<file path="src/rtl/risc_pack.sv">
// Shared Qrisc32 pipeline types: the inter-stage pipe record and the
// data-memory stage state encoding.
package risc_pack;

   localparam int unsigned DMEM_TIMEOUT_DEFAULT = 32'd255;

   typedef enum logic [1:0] {
      IDLE = 2'd0,
      REQ  = 2'd1,
      DONE = 2'd2
   } dmem_state_t;

   typedef struct packed {
      logic [31:0] pc;
      logic [31:0] val_r1;
      logic [31:0] val_r2;
      logic [31:0] val_dst;
      logic [4:0]  dst_reg;
      logic        write_reg;
      logic        read_mem;
      logic        write_mem;
   } pipe_struct_t;

   function automatic logic is_mem_op(input pipe_struct_t p);
      return p.read_mem | p.write_mem;
   endfunction

endpackage

</file>
<file path="src/rtl/qrisc32_dmem_unit_if.sv">
// Data-memory request/acknowledge bus between the Qrisc32 memory stage
// (master) and the memory responder (slave).
interface qrisc32_dmem_unit_if;
   logic        dmem_req;
   logic        dmem_we;
   logic [31:0] dmem_addr;
   logic [31:0] dmem_wdata;
   logic        dmem_ack;
   logic [31:0] dmem_rdata;

   modport master (
      output dmem_req, dmem_we, dmem_addr, dmem_wdata,
      input  dmem_ack, dmem_rdata
   );

   modport slave (
      input  dmem_req, dmem_we, dmem_addr, dmem_wdata,
      output dmem_ack, dmem_rdata
   );
endinterface

</file>
<file path="src/rtl/qrisc32_dmem_watchdog.sv">
// REQ-cycle counter for the data-memory stage; flags the last cycle allowed
// before an unacknowledged access is aborted. Built only with QRISC32_DMEM_TIMEOUT_EN.
`ifdef QRISC32_DMEM_TIMEOUT_EN
module qrisc32_dmem_watchdog #(
   parameter int unsigned LIMIT = 32'd255
) (
   input  logic clk,
   input  logic rst,
   input  logic clr_i,
   input  logic inc_i,
   output logic expired_o
);

   localparam logic [15:0] LAST = 16'(LIMIT - 32'd1);

   logic [15:0] cnt_q;
   logic [15:0] cnt_d;

   // Clear on entry to REQ, count each cycle still waiting for ack.
   always_comb begin
      cnt_d = cnt_q;
      if (clr_i) begin
         cnt_d = 16'd0;
      end else if (inc_i) begin
         cnt_d = cnt_q + 16'd1;
      end else begin
         cnt_d = cnt_q;
      end
   end

   // Counter register.
   always_ff @(posedge clk or posedge rst) begin
      if (rst) begin
         cnt_q <= 16'd0;
      end else begin
         cnt_q <= cnt_d;
      end
   end

   assign expired_o = (cnt_q == LAST);

endmodule
`endif

</file>
<file path="src/rtl/qrisc32_dmem_unit.sv">
// Qrisc32 data-memory stage: issues loads/stores on the dmem bus and stalls
// upstream while in flight. QRISC32_DMEM_TIMEOUT_EN enables the access watchdog.
module qrisc32_dmem_unit
   import risc_pack::*;
#(
   parameter int unsigned TIMEOUT_CYCLES = DMEM_TIMEOUT_DEFAULT
) (
   input  logic                       clk,
   input  logic                       areset,
   input  pipe_struct_t               pipe_mem_in,
   output logic                       pipe_stall,
   output pipe_struct_t               pipe_mem_out,
   qrisc32_dmem_unit_if.master        dmem_bus,
   output logic                       bus_err
);

   dmem_state_t  state_q, state_d;
   pipe_struct_t hold_q, hold_d;
   pipe_struct_t out_q, out_d;
   logic         req_q, req_d;
   logic         we_q, we_d;
   logic [31:0]  addr_q, addr_d;
   logic [31:0]  wdata_q, wdata_d;
   logic         err_q, err_d;
   logic         timeout_s;

`ifdef QRISC32_DMEM_TIMEOUT_EN
   logic start_s;
   logic wait_s;

   assign start_s = (state_q == IDLE) && is_mem_op(pipe_mem_in);
   assign wait_s  = (state_q == REQ) && !dmem_bus.dmem_ack;

   qrisc32_dmem_watchdog #(
      .LIMIT (TIMEOUT_CYCLES)
   ) u_watchdog (
      .clk       (clk),
      .rst       (areset),
      .clr_i     (start_s),
      .inc_i     (wait_s),
      .expired_o (timeout_s)
   );
`else
   assign timeout_s = 1'b0;
`endif

   // Next-state, bus and stall logic.
   always_comb begin
      state_d    = state_q;
      hold_d     = hold_q;
      out_d      = out_q;
      req_d      = req_q;
      we_d       = we_q;
      addr_d     = addr_q;
      wdata_d    = wdata_q;
      err_d      = err_q;
      pipe_stall = 1'b0;
      case (state_q)
         IDLE: begin
            if (is_mem_op(pipe_mem_in)) begin
               pipe_stall = 1'b1;
               hold_d     = pipe_mem_in;
               req_d      = 1'b1;
               we_d       = pipe_mem_in.write_mem;
               addr_d     = pipe_mem_in.val_r1;
               wdata_d    = pipe_mem_in.val_dst;
               out_d      = '0;
               state_d    = REQ;
            end else begin
               out_d = pipe_mem_in;
            end
         end
         REQ: begin
            pipe_stall = 1'b1;
            // Ack takes priority over a coincident timeout.
            if (dmem_bus.dmem_ack) begin
               req_d   = 1'b0;
               state_d = DONE;
               if (!we_q) begin
                  hold_d.val_dst = dmem_bus.dmem_rdata;
               end else begin
                  hold_d = hold_q;
               end
            end else if (timeout_s) begin
               req_d   = 1'b0;
               err_d   = 1'b1;
               state_d = DONE;
               if (!we_q) begin
                  hold_d.val_dst = 32'd0;
               end else begin
                  hold_d = hold_q;
               end
            end else begin
               state_d = REQ;
            end
         end
         DONE: begin
            out_d   = hold_q;
            state_d = IDLE;
         end
         default: begin
            state_d = IDLE;
         end
      endcase
   end

   // State and output registers.
   always_ff @(posedge clk or posedge areset) begin
      if (areset) begin
         state_q <= IDLE;
         hold_q  <= '0;
         out_q   <= '0;
         req_q   <= 1'b0;
         we_q    <= 1'b0;
         addr_q  <= 32'd0;
         wdata_q <= 32'd0;
         err_q   <= 1'b0;
      end else begin
         state_q <= state_d;
         hold_q  <= hold_d;
         out_q   <= out_d;
         req_q   <= req_d;
         we_q    <= we_d;
         addr_q  <= addr_d;
         wdata_q <= wdata_d;
         err_q   <= err_d;
      end
   end

   assign pipe_mem_out        = out_q;
   assign dmem_bus.dmem_req   = req_q;
   assign dmem_bus.dmem_we    = we_q;
   assign dmem_bus.dmem_addr  = addr_q;
   assign dmem_bus.dmem_wdata = wdata_q;
   assign bus_err             = err_q;

endmodule

</file>
<file path="src/flat_wrapper.sv">
// flat-port wrapper written by rule: the top's interface ports become plain ports
module qrisc32_dmem_unit_flat import risc_pack::*;
#(
   parameter int unsigned TIMEOUT_CYCLES = DMEM_TIMEOUT_DEFAULT
)
  (clk, areset, pipe_mem_in, pipe_stall, pipe_mem_out, bus_err, dmem_bus_dmem_req, dmem_bus_dmem_we, dmem_bus_dmem_addr, dmem_bus_dmem_wdata, dmem_bus_dmem_ack, dmem_bus_dmem_rdata);
  qrisc32_dmem_unit_if dmem_bus_i ();
  input  logic clk;
  input  logic areset;
  input  pipe_struct_t pipe_mem_in;
  output logic pipe_stall;
  output pipe_struct_t pipe_mem_out;
  output logic bus_err;
  output wire logic [$bits(dmem_bus_i.dmem_req)-1:0] dmem_bus_dmem_req;
  output wire logic [$bits(dmem_bus_i.dmem_we)-1:0] dmem_bus_dmem_we;
  output wire logic [$bits(dmem_bus_i.dmem_addr)-1:0] dmem_bus_dmem_addr;
  output wire logic [$bits(dmem_bus_i.dmem_wdata)-1:0] dmem_bus_dmem_wdata;
  input wire logic [$bits(dmem_bus_i.dmem_ack)-1:0] dmem_bus_dmem_ack;
  input wire logic [$bits(dmem_bus_i.dmem_rdata)-1:0] dmem_bus_dmem_rdata;
  assign dmem_bus_dmem_req = dmem_bus_i.dmem_req;
  assign dmem_bus_dmem_we = dmem_bus_i.dmem_we;
  assign dmem_bus_dmem_addr = dmem_bus_i.dmem_addr;
  assign dmem_bus_dmem_wdata = dmem_bus_i.dmem_wdata;
  assign dmem_bus_i.dmem_ack = dmem_bus_dmem_ack;
  assign dmem_bus_i.dmem_rdata = dmem_bus_dmem_rdata;
  qrisc32_dmem_unit #(.TIMEOUT_CYCLES(TIMEOUT_CYCLES)) u_core (.clk(clk), .areset(areset), .pipe_mem_in(pipe_mem_in), .pipe_stall(pipe_stall), .pipe_mem_out(pipe_mem_out), .dmem_bus(dmem_bus_i), .bus_err(bus_err));
endmodule
</file>
<file path="config.mk">
export PLATFORM = ihp-sg13g2
export DESIGN_NAME = qrisc32_dmem_unit_flat
export DESIGN_NICKNAME = d
export VERILOG_FILES = /design/src/rtl/risc_pack.sv /design/src/rtl/qrisc32_dmem_unit_if.sv /design/src/rtl/qrisc32_dmem_watchdog.sv /design/src/rtl/qrisc32_dmem_unit.sv /design/src/flat_wrapper.sv
export SDC_FILE = /design/constraint.sdc
export NUM_CORES = 1
export LEC_CHECK = 0
export BUFFER_PORTS_ARGS = -buffer_cell sg13g2_buf_2
export CAP_MARGIN = 10
export CELL_PAD_IN_SITES_DETAIL_PLACEMENT = 2
export CELL_PAD_IN_SITES_GLOBAL_PLACEMENT = 2
export CORE_AREA = 18 18 286 289
export DETAILED_ROUTE_END_ITERATION = 10
export DIE_AREA = 0 0 304 307
export GPL_TIMING_DRIVEN = 0
export MAX_ROUTING_LAYER = Metal4
export PLACE_DENSITY_LB_ADDON = 0.15
export SLEW_MARGIN = 40
export SYNTH_ARGS = -nofsm -noshare
export SYNTH_HDL_FRONTEND = slang
export SYNTH_HIERARCHICAL = 1
export SYNTH_SLANG_ARGS = --single-unit
</file>
<file path="constraint.sdc">
create_clock -name clk -period 7 [get_ports clk]
set_input_delay 0.35 -clock clk [delete_from_list [all_inputs] [get_ports clk]]
set_output_delay 0.35 -clock clk [all_outputs]
set_load 0.01 [all_outputs]
</file>
==> out/metrics.csv, run 1 <==
stage;metric;value;unit
min_path;Min-Delay Path Class;in2reg;
logic_synthesis;Synth area leader;dfrbpq_1;
routing;vias per cell;6.17;
sta;clk_skew;6.32;ps
critical_path;Worst Setup SP;u_core/state_q[0]$_DFFE_PP0P_;
floorplan;Die X;304;um
min_path;HP Start;pipe_mem_in[4];
final_layout;Util after Layout;47.1;%
min_path;hold path endpoint;u_core/pipe_mem_out[4]$_DFFE_PP0P_;
critical_path;Reg2Reg Depth;9;
clocking;Sink Count;340;
sta;unrepaired setup endpoints after global routing;no;
critical_path;critical path class;reg2reg;
critical_path;Worst EP arrival;2350;ps
critical_path;required time worst endpoint;7220;ps
clocking;Hold Buf Count CTS;0;
sta;Final period util;30.5;%
floorplan;Starting Density;37.6;%
sta;max-fanout violation count;0;
final_layout;commonest non-fill, non-tap cell in the layout;buf_2;
logic_synthesis;Yosys cell types;21;
floorplan;tapcells inserted;0;
routing;DR DRC count;0;
critical_path;Worst Path Max Fanout;8;
final_layout;multi-input combinational cell area;8770;um2
global_routing;global-route wire length before repair;106;mm
critical_path;reg2reg start;u_core/state_q[0]$_DFFE_PP0P_;
clocking;Clock Tree Buf Depth;3;
logic_synthesis;Mapped Nets;1364;
final_layout;Seq. cell area;16700;um2
routing;DR WL Metal3;32.9;mm
sta;Hold Vio Cnt, Final;0;
clocking;htree depth;3;
final_layout;most frequent cells in the layout;buf_2, dfrbpq_1, nand2_1, mux2_1, buf_1;
sta;Slew HR;69.0;%
pwr;peak supply drop;6360;uV
routing;DRT antenna net count;0;
logic_synthesis;top cells by area, synth;dfrbpq_1, mux2_1, nand2_1;
logic_synthesis;synthesized area;27000;um2
final_layout;# fillers;4349;
global_routing;vias in the first global route;12700;
sta;WHS;181;ps
sta;fmax;469;MHz
placed_design;global placement routability congestion;0.700;
flow_run;Maximum Capacitance Violations;0;
placed_design;number of port buffers;373;
clocking;clock slew at reported path FFs;30;ps
routing;WL Metal4;764;um
final_layout;Diodes inserted;0;
floorplan;Core Footprint;71800;um2
clocking;CTS tree;done;
critical_path;FF-to-FF End;u_core/hold_q[131]$_DFFE_PP0P_;
global_routing;largest net degree at the start of global routing;9;
routing;vias after detailed routing;10900;
pwr;PD cells;249;nW/um2
routing;final WL;72.0;mm
logic_synthesis;syn_area_per_cell;22.6;um2
floorplan;die area;93300;um2
critical_path;r2r setup slk;4870;ps
min_path;hold path depth;3;
sta;Max Slew Vio Count;0;
sta;minimum clock period;2130;ps
clocking;Worst-Skew Late Latency;340;ps
pwr;P_leak;2600;nW
routing;TritonRoute pass-1 iters;4;
clocking;Root Buffer;buf_8;
final_layout;share of cells above drive strength 1;27.8;%
global_routing;total global routing overflow;0;
placed_design;DP HPWL;57.4;mm
sta;# setup viols final;0;
clocking;post-cts repair resize count;0;
critical_path;crit path capture type;flop;
sta;slew at the pin closest to its max-slew limit;777;ps
outcome;outcome;finished, final reports clean;
global_routing;gr usage total;13.9;%
logic_synthesis;Synth warnings;4;
final_layout;nets@finish;1936;
final_layout;Layout area overhead;25.3;%
clocking;cts bufs inserted;52;
routing;Starting DRT DRC Count;481;
logic_synthesis;flops & latches, synth;340;
clocking;setup bufs post-CTS;0;
logic_synthesis;register area share after synthesis;61.7;%
logic_synthesis;top cell type's share of synthesized area;61.7;%
routing;wire length per cell;40.7;um
floorplan;die span in y;307;um
floorplan;Site Rows;71;
global_routing;antenna violations before repair;0;
logic_synthesis;cell count after synthesis;1193;
critical_path;Worst Setup Start Kind;flop;
floorplan;io pins;375;
routing;wl on Metal2;38.4;mm
metal layers:
| metal | part of all wire (%) | track usage, % | vias up |
|---|---|---|---|
| Metal1 | - | - | 5563 |
| Metal2 | 53 | 24.5 | 5288 |
| Metal3 | 46 | 16.4 | 59 |
| Metal4 | 1.1 | 0 | 0 |
| Metal5 | 0 | - | - |
layout make-up:
class	count	share of cell area, %
Tie cell	1	0.0215
Timing Repair Buffer	518	13.1
Multi-Input combinational cell	760	25.9
Clock inverter	1	0.0322
Buffer	87	4.54
Sequential cell	340	49.2
Inverter	5	0.0805
Clock buffer	57	7.06
cells in the mapped netlist:
cell type / count
dfrbpq_1: 340
nor2_1: 1
and2_1: 2
nand2_1: 270
buf_2: 15
inv_1: 5
buf_16: 13
nand2b_1: 2
and2_2: 1
buf_1: 30
a22oi_1: 137
mux2_1: 230
o21ai_1: 1
nor2b_1: 109
a21o_1: 3
buf_8: 19
nor2_2: 1
nor4_2: 1
or2_1: 2
buf_4: 10
tielo: 1
power breakdown:
part	switching, mW	total [mW]	internal [mW]
clock	0.583	1.67	1.09
sequential	0.298	4.21	3.91
combinational	1.17	2.55	1.38
per-stage QoR:
| step | TNS [ps] | power (mW) | std cells | instance area (um2) | worst slack, ps |
|---|---|---|---|---|---|
| finish | 0 | 8.43 | 1769 | 33800 | 4870 |
| floorplan | 0 | 5.79 | 1193 | 27000 | 715 |
| global route | 0 | 8.83 | 1769 | 33800 | 4700 |
| CTS | 0 | 8.51 | 1769 | 33800 | 4820 |
| detailed placement | 0 | 6.82 | 1711 | 31400 | 4680 |
| global placement | -623460 | 6.71 | 1566 | 30400 | -1950 |
critical path, stage by stage, from the launching register on:
cell      delay, ps
dfrbpq_1        180
buf_8            80
nor2_2           80
and2_2          140
buf_16           90
buf_16           80
buf_1           580
buf_16          230
buf_1           310
mux2_1          240
sequential cells by signal, indices dropped and copies added (netlist names):
| name | flops |
|---|---|
| u_core/dmem_bus.dmem_req | 1 |
| u_core/dmem_bus.dmem_addr | 32 |
| u_core/state_q | 2 |
| u_core/dmem_bus.dmem_wdata | 32 |
| u_core/hold_q | 136 |
| u_core/dmem_bus.dmem_we | 1 |
| u_core/pipe_mem_out | 136 |
logic make-up after synthesis:
family | synth area share [%]
buf+inv | 5.80
simple gates | 11.3
compound gates | 5.68
other cells | 0.0269
flops | 61.7
mux | 15.5
how the worst max path moves through the flow:
stage | end | slack, ps | depth (start not counted)
floorplan | u_core/dmem_bus.dmem_addr[0]$_DFFE_PP0P_ | 720 | 1
global placement | u_core/dmem_bus.dmem_addr[30]$_DFFE_PP0P_ | -1950 | 2
detailed placement | u_core/hold_q[40]$_DFFE_PP0P_ | 4680 | 9
CTS | u_core/hold_q[42]$_DFFE_PP0P_ | 4820 | 9
global route | u_core/hold_q[42]$_DFFE_PP0P_ | 4700 | 9
finish | u_core/hold_q[131]$_DFFE_PP0P_ | 4870 | 9
Note: power is estimated with default switching activity, not from simulation.
==> inputs of run 2 (changes only) <==
--- a/config.mk
+++ b/config.mk
@@ -9,9 +9,9 @@
 export CAP_MARGIN = 10
 export CELL_PAD_IN_SITES_DETAIL_PLACEMENT = 2
 export CELL_PAD_IN_SITES_GLOBAL_PLACEMENT = 2
-export CORE_AREA = 18 18 286 289
+export CORE_AREA = 18 18 301 304
 export DETAILED_ROUTE_END_ITERATION = 10
-export DIE_AREA = 0 0 304 307
+export DIE_AREA = 0 0 319 322
 export GPL_TIMING_DRIVEN = 0
 export MAX_ROUTING_LAYER = Metal4
 export PLACE_DENSITY_LB_ADDON = 0.15
==> constraint.sdc (replaced) <==
create_clock -name clk -period 1.9 [get_ports clk]
set_input_delay 0.095 -clock clk [delete_from_list [all_inputs] [get_ports clk]]
set_output_delay 0.095 -clock clk [all_outputs]
set_load 0.01 [all_outputs]
==> run 2 against run 1 <==
Worst hold slack got worse by 130 ps. Power rose to 3.8 times the previous value. Non-clock buffer count is 135 higher. Highest routed layer unchanged. Core utilization decreased by 1.9 points. Largest power group unchanged.
==> out/metrics.csv, run 2 (same netlist as run 1, synthesis figures left out) <==
stage;metric;value;unit
outcome;outcome;finished, final reports clean;
routing;vias after detailed routing;11400;
sta;slew at the pin closest to its max-slew limit;327;ps
global_routing;vias in the first global route;13300;
sta;Slew HR;86.9;%
critical_path;CP bufs+invs;6;
critical_path;Worst Path Max Fanout;8;
floorplan;Site Rows;75;
critical_path;critical path class;reg2reg;
floorplan;Starting Density;33.7;%
pwr;P_leak;3030;nW
floorplan;io pins;375;
critical_path;FF-to-FF End;u_core/hold_q[5]$_DFFE_PP0P_;
placed_design;placed insts;1711;
routing;final WL;75.9;mm
critical_path;Worst Setup Start Kind;flop;
routing;DRT antenna net count;0;
final_layout;Util after Layout;45.2;%
final_layout;Finished Cell Area;36200;um2
sta;# setup viols final;0;
routing;vias per cell;6.01;
routing;wl on Metal2;40.4;mm
floorplan;die span in y;322;um
clocking;setup bufs post-CTS;0;
clocking;Root Buffer;buf_16;
clocking;CTS tree;done;
sta;clk_skew;4.98;ps
sta;unrepaired setup endpoints after global routing;no;
placed_design;DP HPWL;58.7;mm
routing;wire length per cell;39.9;um
global_routing;global-route wire length before repair;110;mm
routing;DR DRC count;0;
placed_design;global placement routability congestion;0.696;
floorplan;Core Footprint;80200;um2
routing;WL Metal4;556;um
critical_path;r2r setup slk;190;ps
critical_path;Cell Chain, Critical Path;buf_8 -> nor2_2 -> and2_2 -> buf_16 -> buf_16 -> buf_1 -> buf_8 -> buf_1 -> mux2_1;
global_routing;antenna violations before repair;0;
critical_path;Worst path depth;9;
clocking;Clock Tree Buf Depth;3;
sta;Max Slew Vio Count;0;
final_layout;nets@finish;2071;
floorplan;die area;103000;um2
routing;Starting DRT DRC Count;399;
global_routing;gr usage total;13.1;%
critical_path;required time worst endpoint;2060;ps
final_layout;commonest non-fill, non-tap cell in the layout;buf_2;
critical_path;max incr delay on CP;260;ps
sta;max-fanout violation count;0;
sta;Final period util;90.1;%
floorplan;Die X;319;um
sta;Hold Vio Cnt, Final;0;
clocking;Worst-Skew Late Latency;280;ps
final_layout;# fillers;4818;
floorplan;tapcells inserted;0;
critical_path;reg2reg start;u_core/state_q[0]$_DFFE_PP0P_;
sta;minimum clock period;1710;ps
critical_path;crit path to;u_core/hold_q[5]$_DFFE_PP0P_;
pwr;peak supply drop;25000;uV
min_path;Min-Delay Path Class;in2reg;
clocking;cts bufs inserted;52;
placed_design;number of port buffers;373;
clocking;Sink Count;340;
critical_path;Worst EP arrival;1870;ps
routing;DR WL Metal3;34.9;mm
sta;fmax;584;MHz
placed_design;Post-DP Area;31400;um2
clocking;htree depth;3;
pwr;PD cells;875;nW/um2
final_layout;Diodes inserted;0;
final_layout;most frequent cells in the layout;buf_2, dfrbpq_1, nand2_1, mux2_1, buf_1;
flow_run;Maximum Capacitance Violations;0;
global_routing;total global routing overflow;0;
critical_path;crit path max-delay cell type;buf_1;
critical_path;Worst Setup SP;u_core/state_q[0]$_DFFE_PP0P_;
final_layout;Layout Cells excl Fill;1904;
final_layout;Layout area overhead;34.3;%
critical_path;crit path capture type;flop;
sta;WHS;50.2;ps
final_layout;share of cells above drive strength 1;26.1;%
global_routing;largest net degree at the start of global routing;9;
routing;TritonRoute pass-1 iters;4;
pwr;total power;31.7;mW
critical_path;Reg2Reg Depth;9;
critical_path;CP delay by family, top;buffers and inverters;
clocking;clock slew at reported path FFs;30;ps
==> run 2: worst register-to-register path: cells and delay by family (launching register included) <==
family	cells	stage delay (ps)
mux	1	230
simple gates	2	250
flops	1	180
buf+inv	6	930
==> run 2: per-stage QoR <==
step	setup TNS (ps)	worst slack (ps)
2_1_floorplan	0	121
3_3_place_gp	-231940	-945
3_5_place_dp	-20330	-382
4_1_cts	0	2.07
5_1_grt	0	55.7
6_report	0	188
==> run 2: layout make-up <==
cell class,instances,area [um2],share of cell area (%)
sequential,340,16700,46.0
multi-input combinational,760,8770,24.2
tie,1,7.26,0.0200
inverter,5,32.7,0.0901
timing repair buffer,653,6650,18.4
clock inverter,1,10.9,0.0300
buffer,87,1540,4.24
clock buffer,57,2590,7.13
==> run 2: worst min path at each step <==
| stage | from | end | slack, ps | cells after the start |
|---|---|---|---|---|
| floorplan | dmem_bus_dmem_ack | u_core/state_q[1]$_DFFE_PP0P_ | 190 | 2 |
| global placement | pipe_mem_in[110] | u_core/pipe_mem_out[110]$_DFFE_PP0P_ | 260 | 3 |
| detailed placement | pipe_mem_in[59] | u_core/pipe_mem_out[59]$_DFFE_PP0P_ | 270 | 3 |
| CTS | pipe_mem_in[1] | u_core/hold_q[1]$_DFFE_PP0P_ | 3 | 3 |
| global route | pipe_mem_in[1] | u_core/hold_q[1]$_DFFE_PP0P_ | 20 | 3 |
| finish | pipe_mem_in[1] | u_core/hold_q[1]$_DFFE_PP0P_ | 50 | 3 |
==> run 2: where the power goes <==
part	switching [mW]	internal (mW)
clock	2.24	4.36
sequential	1.10	14.4
combinational	4.39	5.20
total	7.74	24.0
==> run 2: metal layers <==
metal   global-route usage, %  part of all wire (%)  vias up
Metal5                      -                     0        -
Metal4                      0                  0.73        0
Metal3                   15.6                    46       53
Metal2                   23.1                    53     5573
Metal1                      -                     -     5823
==> run 2: timing repair <==
action | CTS | global route
gates resized for setup | 4 | 1
hold buffers | 135 | 0
setup endpoints to repair | 126 | 8
hold endpoints to repair | 293 | 0
==> inputs of run 3 (changes only) <==
--- a/config.mk
+++ b/config.mk
@@ -13,8 +13,8 @@
 export DETAILED_ROUTE_END_ITERATION = 10
 export DIE_AREA = 0 0 319 322
 export GPL_TIMING_DRIVEN = 0
-export MAX_ROUTING_LAYER = Metal4
 export PLACE_DENSITY_LB_ADDON = 0.15
+export SETUP_SLACK_MARGIN = 0.02
 export SLEW_MARGIN = 40
 export SYNTH_ARGS = -nofsm -noshare
 export SYNTH_HDL_FRONTEND = slang
==> run 3 against run 2 <==
Critical path depth is the same. Design area is the same. Sequential cell count is the same. Sequential power is essentially flat. Combinational power is essentially flat. Cell count is the same. Core utilization is the same. Non-clock buffer count is the same. Critical endpoint unchanged. Worst setup slack lost 3.1 ps.
==> out/metrics.csv, run 3 (same netlist as run 1, synthesis figures left out) <==
stage;metric;value;unit
global_routing;largest net degree at the start of global routing;9;
sta;unrepaired setup endpoints after global routing;no;
global_routing;vias in the first global route;13200;
final_layout;nets@finish;2071;
critical_path;required time worst endpoint;2060;ps
routing;DR WL Metal3;34.9;mm
final_layout;# fillers;4818;
routing;wire length per cell;39.8;um
sta;Final Worst Setup Slack;184;ps
clocking;Root Buffer;buf_16;
routing;vias per cell;5.99;
critical_path;critical path class;reg2reg;
final_layout;most frequent cells in the layout;buf_2, dfrbpq_1, nand2_1, mux2_1, buf_1;
critical_path;Worst EP arrival;1870;ps
clocking;Clock Tree Buf Depth;3;
global_routing;gr usage total;9.48;%
sta;minimum clock period;1720;ps
final_layout;multi-input combinational cell area;8770;um2
sta;Final period util;90.3;%
floorplan;Starting Density;33.7;%
placed_design;worst slack at placement;-382;ps
critical_path;reg2reg start;u_core/state_q[0]$_DFFE_PP0P_;
floorplan;Site Rows;75;
clocking;Sink Count;340;
sta;setup total negative slack;0;ps
final_layout;share of cells above drive strength 1;26.1;%
critical_path;Worst Setup Start Kind;flop;
sta;fmax;583;MHz
routing;Starting DRT DRC Count;420;
routing;DRT antenna net count;0;
routing;DR DRC count;0;
critical_path;crit path capture type;flop;
sta;Slew HR;86.9;%
floorplan;die area;103000;um2
clocking;htree depth;3;
routing;WL Metal4;462;um
floorplan;Core Footprint;80200;um2
routing;vias after detailed routing;11400;
final_layout;commonest non-fill, non-tap cell in the layout;buf_2;
floorplan;Die X;319;um
placed_design;global placement routability congestion;0.556;
sta;# setup viols final;0;
final_layout;Layout area overhead;34.3;%
sta;Hold Vio Cnt, Final;0;
sta;WHS;50.6;ps
min_path;Min-Delay Path Class;in2reg;
routing;TritonRoute pass-1 iters;4;
clocking;Worst-Skew Late Latency;280;ps
final_layout;Diodes inserted;0;
clocking;CTS tree;done;
critical_path;Worst Path Max Fanout;8;
min_path;hold path endpoint;u_core/hold_q[1]$_DFFE_PP0P_;
outcome;outcome;finished, final reports clean;
critical_path;FF-to-FF End;u_core/hold_q[5]$_DFFE_PP0P_;
routing;wl on Metal2;40.4;mm
global_routing;global-route wire length before repair;110;mm
final_layout;Seq. cell area;16700;um2
routing;final WL;75.8;mm
floorplan;die span in y;322;um
global_routing;antenna violations before repair;0;
placed_design;DP HPWL;58.7;mm
global_routing;total global routing overflow;0;
pwr;P_leak;3030;nW
flow_run;Maximum Capacitance Violations;0;
floorplan;tapcells inserted;0;
critical_path;Reg2Reg Depth;9;
floorplan;io pins;375;
clocking;setup bufs post-CTS;0;
sta;max-fanout violation count;0;
sta;clk_skew;5.81;ps
placed_design;number of port buffers;373;
min_path;HP Start;pipe_mem_in[1];
sta;Max Slew Vio Count;0;
sta;slew at the pin closest to its max-slew limit;329;ps
pwr;PD cells;875;nW/um2
clocking;clock slew at reported path FFs;30;ps
min_path;hold path depth;3;
critical_path;r2r setup slk;180;ps
pwr;peak supply drop;24900;uV
clocking;cts bufs inserted;52;
==> run 3: routing by layer <==
layer | vias to the layer above | GRT usage (%) | part of all wire [%]
Metal1 | 5822 | - | -
Metal5 | - | 0 | 0
Metal2 | 5532 | 23.1 | 53
Metal4 | 0 | 0 | 0.61
Metal3 | 45 | 15.6 | 46
==> run 3: stage by stage <==
stage | instance area, um2 | util (%) | cells | power (mW)
after floorplan | 27000 | - | 1193 | 21.1
after global placement | 30400 | 37.9 | 1566 | 24.5
after detailed placement | 31400 | 39.2 | 1711 | 25.2
after CTS | 36200 | 45.2 | 1904 | 32.0
after global routing | 36200 | 45.2 | 1904 | 33.2
final | 36200 | 45.2 | 1904 | 31.7
==> run 3: how the worst max path moves through the flow <==
| stage | from | endpoint | slack [ps] | cells past startpoint |
|---|---|---|---|---|
| 3_3_place_gp | areset | u_core/pipe_mem_out[52]$_DFFE_PP0P_ | -950 | 2 |
| 5_1_grt | u_core/state_q[1]$_DFFE_PP0P_ | u_core/pipe_mem_out[117]$_DFFE_PP0P_ | 60 | 10 |
| 4_1_cts | u_core/state_q[0]$_DFFE_PP0P_ | u_core/hold_q[5]$_DFFE_PP0P_ | 120 | 9 |
| 6_report | u_core/state_q[0]$_DFFE_PP0P_ | u_core/hold_q[5]$_DFFE_PP0P_ | 180 | 9 |
| 2_1_floorplan | areset | u_core/dmem_bus.dmem_addr[0]$_DFFE_PP0P_ | 120 | 1 |
| 3_5_place_dp | u_core/state_q[0]$_DFFE_PP0P_ | u_core/hold_q[41]$_DFFE_PP0P_ | -380 | 9 |
==> run 3: power breakdown <==
group / internal [mW] / total, mW / switching [mW]
clock network: 4.36 / 6.61 / 2.24
logic: 5.20 / 9.60 / 4.40
registers: 14.4 / 15.5 / 1.11
==> run 3: repair_timing <==
item	CTS	global route
hold buffers	135	0
hold endpoints to repair	293	0
resized for setup	5	0
endpoints found under the setup margin	146	0
==> run 3: final cells by class <==
cell class,instances,share of cell area [%]
inverter,5,0.0901
clock buffer,57,7.13
timing repair buffer,653,18.4
sequential,340,46.0
clock inverter,1,0.0300
tie,1,0.0200
multi-input combinational,760,24.2
buffer,87,4.24
==> run 3: worst max-delay path, cell delays in order, from the launching register on <==
cell and delay [ps]:
dfrbpq_1 180, buf_8 80, nor2_2 100, and2_2 150
buf_16 90, buf_16 70, buf_1 270, buf_8 160
buf_1 260, mux2_1 230
